===== src/rtl/queue_if.sv =====
// Handshake bundle between a producer/consumer and the queue.
// The queue uses the slave modport; the driving side uses master.
interface queue_if #(
    parameter int QUEUE_WIDTH      = 18,
    parameter int QUEUE_DEPTH_LOG2 = 4
);
    logic                      i_push;
    logic                      i_pop;
    logic [QUEUE_WIDTH-1:0]    i_data;
    logic [QUEUE_WIDTH-1:0]    o_data;
    logic                      o_valid;
    logic                      o_empty;
    logic                      o_full;
    logic [QUEUE_DEPTH_LOG2:0] o_count;
    logic                      o_overflow;
    logic                      o_underflow;

    modport slave (
        input  i_push, i_pop, i_data,
        output o_data, o_valid, o_empty, o_full, o_count, o_overflow, o_underflow
    );

    modport master (
        output i_push, i_pop, i_data,
        input  o_data, o_valid, o_empty, o_full, o_count, o_overflow, o_underflow
    );
endinterface


===== src/rtl/queue_sdp_ram.sv =====
// Simple dual-port RAM: one write port, one registered read port.
// The read register resets to zero so the queue's data output has a defined reset value.
module sdp_ram #(
    parameter int WIDTH  = 18,
    parameter int ADDR_W = 4
) (
    input  logic              clk_i,
    input  logic              rst_i,
    input  logic              we_i,
    input  logic [ADDR_W-1:0] waddr_i,
    input  logic [WIDTH-1:0]  wdata_i,
    input  logic              re_i,
    input  logic [ADDR_W-1:0] raddr_i,
    output logic [WIDTH-1:0]  rdata_o
);
    localparam int DEPTH = 2 ** ADDR_W;

    logic [WIDTH-1:0] mem_q [DEPTH];
    logic [WIDTH-1:0] rdata_q;

    // Write port; storage is intentionally not reset.
    always_ff @(posedge clk_i) begin
        if (we_i) begin
            mem_q[waddr_i] <= wdata_i;
        end
    end

    // Read-first registered read so a same-address write returns the old word.
    always_ff @(posedge clk_i) begin
        if (rst_i) begin
            rdata_q <= '0;
        end else if (re_i) begin
            rdata_q <= mem_q[raddr_i];
        end
    end

    assign rdata_o = rdata_q;
endmodule


===== src/rtl/queue.sv =====
// Synchronous circular FIFO with registered flags, occupancy and sticky errors.
// All pointer/flag control lives here; storage is in sdp_ram.
module queue #(
    parameter int QUEUE_WIDTH      = 18,
    parameter int QUEUE_DEPTH_LOG2 = 4
) (
    input  logic    i_clk,
    input  logic    i_rst,
    queue_if.slave  q
);
    localparam int PTR_W = QUEUE_DEPTH_LOG2;
    localparam int CNT_W = QUEUE_DEPTH_LOG2 + 1;
    localparam logic [CNT_W-1:0] DEPTH = {1'b1, {PTR_W{1'b0}}};

    logic [PTR_W-1:0] rd_ptr_q, rd_ptr_d;
    logic [PTR_W-1:0] wr_ptr_q, wr_ptr_d;
    logic [CNT_W-1:0] count_q, count_d;
    logic             empty_q, empty_d;
    logic             full_q, full_d;
    logic             valid_q, valid_d;
    logic             ovf_q, ovf_d;
    logic             unf_q, unf_d;
    logic             pop_ok_s;
    logic             push_ok_s;

    // Acceptance: a push into a full queue is allowed when a pop frees the slot.
    always_comb begin
        pop_ok_s  = q.i_pop && !empty_q;
        push_ok_s = q.i_push && (!full_q || pop_ok_s);
    end

    // Next-state for pointers, occupancy, flags and error bits.
    always_comb begin
        rd_ptr_d = rd_ptr_q;
        wr_ptr_d = wr_ptr_q;
        count_d  = count_q;
        if (pop_ok_s) begin
            rd_ptr_d = rd_ptr_q + PTR_W'(1'b1);
        end else begin
            rd_ptr_d = rd_ptr_q;
        end
        if (push_ok_s) begin
            wr_ptr_d = wr_ptr_q + PTR_W'(1'b1);
        end else begin
            wr_ptr_d = wr_ptr_q;
        end
        if (push_ok_s && !pop_ok_s) begin
            count_d = count_q + CNT_W'(1'b1);
        end else if (pop_ok_s && !push_ok_s) begin
            count_d = count_q - CNT_W'(1'b1);
        end else begin
            count_d = count_q;
        end
        empty_d = (count_d == {CNT_W{1'b0}});
        full_d  = (count_d == DEPTH);
        valid_d = pop_ok_s;
        ovf_d   = ovf_q | (q.i_push && !push_ok_s);
        unf_d   = unf_q | (q.i_pop && !pop_ok_s);
    end

    // State registers; reset wins over any same-cycle push or pop.
    always_ff @(posedge i_clk) begin
        if (i_rst) begin
            rd_ptr_q <= '0;
            wr_ptr_q <= '0;
            count_q  <= '0;
            empty_q  <= 1'b1;
            full_q   <= 1'b0;
            valid_q  <= 1'b0;
            ovf_q    <= 1'b0;
            unf_q    <= 1'b0;
        end else begin
            rd_ptr_q <= rd_ptr_d;
            wr_ptr_q <= wr_ptr_d;
            count_q  <= count_d;
            empty_q  <= empty_d;
            full_q   <= full_d;
            valid_q  <= valid_d;
            ovf_q    <= ovf_d;
            unf_q    <= unf_d;
        end
    end

    sdp_ram #(
        .WIDTH  (QUEUE_WIDTH),
        .ADDR_W (PTR_W)
    ) u_ram (
        .clk_i   (i_clk),
        .rst_i   (i_rst),
        .we_i    (push_ok_s),
        .waddr_i (wr_ptr_q),
        .wdata_i (q.i_data),
        .re_i    (pop_ok_s),
        .raddr_i (rd_ptr_q),
        .rdata_o (q.o_data)
    );

    assign q.o_valid     = valid_q;
    assign q.o_empty     = empty_q;
    assign q.o_full      = full_q;
    assign q.o_count     = count_q;
    assign q.o_overflow  = ovf_q;
    assign q.o_underflow = unf_q;

`ifdef FORMAL
    // Structural invariants between pointers, occupancy and flags.
    always @(posedge i_clk) begin
        if (!i_rst) begin
            assert (count_q <= DEPTH);
            assert (PTR_W'(wr_ptr_q - rd_ptr_q) == count_q[PTR_W-1:0]);
            assert (!(full_q && empty_q));
        end
    end
`endif
endmodule


===== src/flat_wrapper.sv =====
// flat-port wrapper written by rule: the top's interface ports become plain ports
module queue_flat 
#(
    parameter int QUEUE_WIDTH      = 18,
    parameter int QUEUE_DEPTH_LOG2 = 4
)
  (i_clk, i_rst, q_i_push, q_i_pop, q_i_data, q_o_data, q_o_valid, q_o_empty, q_o_full, q_o_count, q_o_overflow, q_o_underflow);
  queue_if #(.QUEUE_WIDTH(QUEUE_WIDTH), .QUEUE_DEPTH_LOG2(QUEUE_DEPTH_LOG2)) q_i ();
  input  logic i_clk;
  input  logic i_rst;
  input wire logic [$bits(q_i.i_push)-1:0] q_i_push;
  input wire logic [$bits(q_i.i_pop)-1:0] q_i_pop;
  input wire logic [$bits(q_i.i_data)-1:0] q_i_data;
  output wire logic [$bits(q_i.o_data)-1:0] q_o_data;
  output wire logic [$bits(q_i.o_valid)-1:0] q_o_valid;
  output wire logic [$bits(q_i.o_empty)-1:0] q_o_empty;
  output wire logic [$bits(q_i.o_full)-1:0] q_o_full;
  output wire logic [$bits(q_i.o_count)-1:0] q_o_count;
  output wire logic [$bits(q_i.o_overflow)-1:0] q_o_overflow;
  output wire logic [$bits(q_i.o_underflow)-1:0] q_o_underflow;
  assign q_i.i_push = q_i_push;
  assign q_i.i_pop = q_i_pop;
  assign q_i.i_data = q_i_data;
  assign q_o_data = q_i.o_data;
  assign q_o_valid = q_i.o_valid;
  assign q_o_empty = q_i.o_empty;
  assign q_o_full = q_i.o_full;
  assign q_o_count = q_i.o_count;
  assign q_o_overflow = q_i.o_overflow;
  assign q_o_underflow = q_i.o_underflow;
  queue #(.QUEUE_WIDTH(QUEUE_WIDTH), .QUEUE_DEPTH_LOG2(QUEUE_DEPTH_LOG2)) u_core (.i_clk(i_clk), .i_rst(i_rst), .q(q_i));
endmodule

===== config.mk =====
export PLATFORM = ihp-sg13g2
export DESIGN_NAME = queue_flat
export DESIGN_NICKNAME = d
export VERILOG_FILES = /design/src/rtl/queue_if.sv /design/src/rtl/queue_sdp_ram.sv /design/src/rtl/queue.sv /design/src/flat_wrapper.sv
export SDC_FILE = /design/constraint.sdc
export NUM_CORES = 1
export LEC_CHECK = 0
export BUFFER_PORTS_ARGS = -buffer_cell sg13g2_buf_1
export CAP_MARGIN = 0
export CORE_ASPECT_RATIO = 2
export CORE_MARGIN = 20
export CORE_UTILIZATION = 40
export CTS_BUF_LIST = sg13g2_buf_16
export DETAILED_ROUTE_END_ITERATION = 12
export PLACE_DENSITY = 0.61
export SETUP_SLACK_MARGIN = 0.02
export SYNTH_ARGS = -nofsm -noshare
export SYNTH_HDL_FRONTEND = slang
export SYNTH_SLANG_ARGS = --single-unit

===== constraint.sdc =====
create_clock -name i_clk -period 3.4 [get_ports i_clk]
set_clock_uncertainty 0.05 [all_clocks]
set_input_delay 0.34 -clock i_clk [delete_from_list [all_inputs] [get_ports i_clk]]
set_output_delay 0.34 -clock i_clk [all_outputs]
set_load 0.03 [all_outputs]

==> impl_metrics.env <==
export IMPL_status="finished, final reports clean"
export IMPL_vias=8593
export IMPL_yosys_warnings=1
export IMPL_track_usage=0.0706
export IMPL_cts_root_buf="buf_16"
export IMPL_critPathMaxFanout=8
export IMPL_switching_power_w=0.00185
export IMPL_min_period_over_period=0.602
export IMPL_cp_start_kind="flop"
export IMPL_post_route_drc_count=0
export IMPL_ys_ff_latch=324
export IMPL_n_antenna_cell=0
export IMPL_setup_ws_ns=1.35
export IMPL_maxCapViolations=0
export IMPL_clk_pin_slew_ns=0.02
export IMPL_setup_viol=0
export IMPL_vdd_drop_max_mv=3.52
export IMPL_yosysTopAreaCellShare=0.582
export IMPL_fin_nets=1476
export IMPL_p_per_area_nw_per_um2=340
export IMPL_cts_sinks=324
export IMPL_place_area_um2=29400
export IMPL_wl_per_cell_um=33.0
export IMPL_tns_ns=0
export IMPL_hp_class="primary input to flop"
export IMPL_leakage_nw=2430
export IMPL_rrSetupSlack_ns=1.35
export IMPL_holdBufCountCts=0
export IMPL_drtAntennaViolNets=0
export IMPL_max_slew_margin_rel=0.693
export IMPL_yosys_top_cells_area="dfrbpq_1 (58%), mux2_1 (20%), mux4_1 (8.8%)"
export IMPL_taps=0
export IMPL_drive_gt1_frac=0.0466
export IMPL_seq_power_share=0.560
export IMPL_grt_max_degree=9
export IMPL_crit_type="flop to flop"
export IMPL_wl_um=48200
export IMPL_p_int_w=0.00902
export IMPL_yosys_area_top_type="dfrbpq_1"
export IMPL_hpwl_um=36200
export IMPL_required_ns=3.50
export IMPL_fp_coreArea_um2=67600
export IMPL_port_buffers=49
export IMPL_cts_max_level=3
export IMPL_pwr_share_comb=0.107
export IMPL_cts_resized=0
export IMPL_cp_arrival_ns=2.15
export IMPL_avgSynthCellArea_um2=26.5
export IMPL_first_iter_violations=427
export IMPL_synth_distinct_cells=33
export IMPL_yosysSeqAreaShare=0.582
export IMPL_synth_area_um2=27300
export IMPL_rows=97
export IMPL_r2r_start="u_core.q.o_empty"
export IMPL_place_gp_congestion=0.477
export IMPL_setup_worst_path_end_class="flop"
export IMPL_r2r_end="u_core.u_ram.mem_q[5][9]"
export IMPL_grt_overflow=0
export IMPL_io_pins=50
export IMPL_clk_path_buf_depth=3
export IMPL_swShare=0.170
export IMPL_die_height_um=409
export IMPL_start_util=0.404
export IMPL_grt_pass1_wl_um=73300
export IMPL_clkLatencyLatePin_ns=0.27
export IMPL_grt_pass1_vias=9496
export IMPL_syn_to_final_growth_pct=17.2
export IMPL_place_ws_ns=1.12
export IMPL_hold_path_startpoint="q_i_data[13]"
export IMPL_hold_viol_final=0
export IMPL_cts_tree="built"
export IMPL_drv_slew=0
export IMPL_dieArea_um2=92000
export IMPL_worstHoldEndpoint="u_core.u_ram.mem_q[2][13]"
export IMPL_antenna_found_initial=0
export IMPL_p_clk_frac=0.332
export IMPL_fmax_mhz=488
export IMPL_syn_instance_count=1031
export IMPL_cts_buffers=50
export IMPL_synth_flop_cell="dfrbpq_1"
export IMPL_layout_common_cells="dfrbpq_1 (324), tiehi (324), mux2_1 (307)"
export IMPL_r2r_cells=6
export IMPL_post_route_min_period_ns=2.05
export IMPL_min_path_cells=2
export IMPL_drv_fanout=0
export IMPL_avgViaCountPerCell=5.89
export IMPL_first_pass_iters=4
export IMPL_rsz0062_at_grt="no"
export IMPL_final_area_um2=32000
export IMPL_die_w_um=225
export IMPL_worstMarginPinSlew_ns=0.771
export IMPL_postCtsSetupBuffers=0
export IMPL_post_route_util=0.474
==> cell type report <==
class                   instances  area, um2
flip-flops and latches        324      15900
clock buffers                  57       2590
inverters                       8       43.5
tie cells                     324       2350
clock inverters                 1       10.9
multi-input cells             583       9940
repair buffers                163       1190
fillers                      3718      35600
==> worst max-delay path: stages (launching register included) <==
cell and delay [ns]:
dfrbpq_1 0.19, nand2b_2 0.14, a21oi_2 0.16, nand3b_1 0.25, nor2_1 0.59, buf_2 0.34, mux2_1 0.20
==> cells in the mapped netlist (3+ instances only) <==
cell type  number
nand4_1         4
dfrbpq_1      324
nand2_1        37
buf_2          19
nor3_1          3
a21oi_1         8
buf_1          61
nor2_1         26
buf_4          11
nand2b_1       25
buf_8          20
inv_1           8
xnor2_1         5
a22oi_1        26
xor2_1          5
nor2b_1         6
nand3_1        25
o21ai_1        21
buf_16          4
mux2_1        307
and2_1          9
mux4_1         63
==> power by group through the flow <==
| stage | Combinational, W | Sequential, W | Clock [W] |
|---|---|---|---|
| floorplan | 0.000929 | 0.00612 | 0 |
| global placement | 0.00116 | 0.00613 | 0 |
| detailed placement | 0.00117 | 0.00614 | 0 |
| CTS | 0.00118 | 0.00610 | 0.00365 |
| global route | 0.00127 | 0.00614 | 0.00378 |
| finish | 0.00116 | 0.00609 | 0.00361 |
==> routing by layer <==
layer	routed length, um	global-route usage
Metal2	27800	0.193
Metal3	19400	0.100
Metal5	0	0
Metal4	1060	0.000143
==> per-stage QoR <==
stage,total power (W),instances,hold slack [ns]
finish,0.0109,1460,0.226
detailed placement,0.00731,1402,0.224
global placement,0.00729,1402,0.222
CTS,0.0109,1460,0.169
global route,0.0112,1460,0.169
floorplan,0.00705,1354,0.247
==> how the worst max path moves through the flow <==
stage / start / to / cells after the start
floorplan: q_i_pop / u_core.u_ram.mem_q[12][10] / 7
finish: u_core.q.o_empty / u_core.u_ram.mem_q[5][9] / 6
CTS: u_core.q.o_empty / u_core.u_ram.mem_q[5][0] / 6
global route: u_core.q.o_empty / u_core.u_ram.mem_q[5][13] / 6
detailed placement: q_i_pop / u_core.u_ram.mem_q[12][13] / 6
global placement: q_i_pop / u_core.u_ram.mem_q[5][8] / 7
==> registers in the layout (all words and copies together) (netlist names) <==
name,cells
u_core.q.o_count,5
u_core.q.o_empty,1
u_core.q.o_full,1
u_core.q.o_overflow,1
u_core.q.o_underflow,1
u_core.q.o_valid,1
u_core.rd_ptr_q,4
u_core.u_ram.mem_q,288
u_core.u_ram.rdata_o,18
u_core.wr_ptr_q,4
==> cell families (layout without fill, tap and decap cells) <==
family / count (synthesis) / after routing / synth area share
mux: 370 / 370 / 0.292
flops: 324 / 324 / 0.582
simple gates: 147 / 147 / 0.0464
buf+inv: 123 / 229 / 0.0539
compound gates: 56 / 56 / 0.0205
xor+xnor: 10 / 10 / 0.00532
other cells: 1 / 324 / 0.000266
Power figures use the tool's default switching activity.
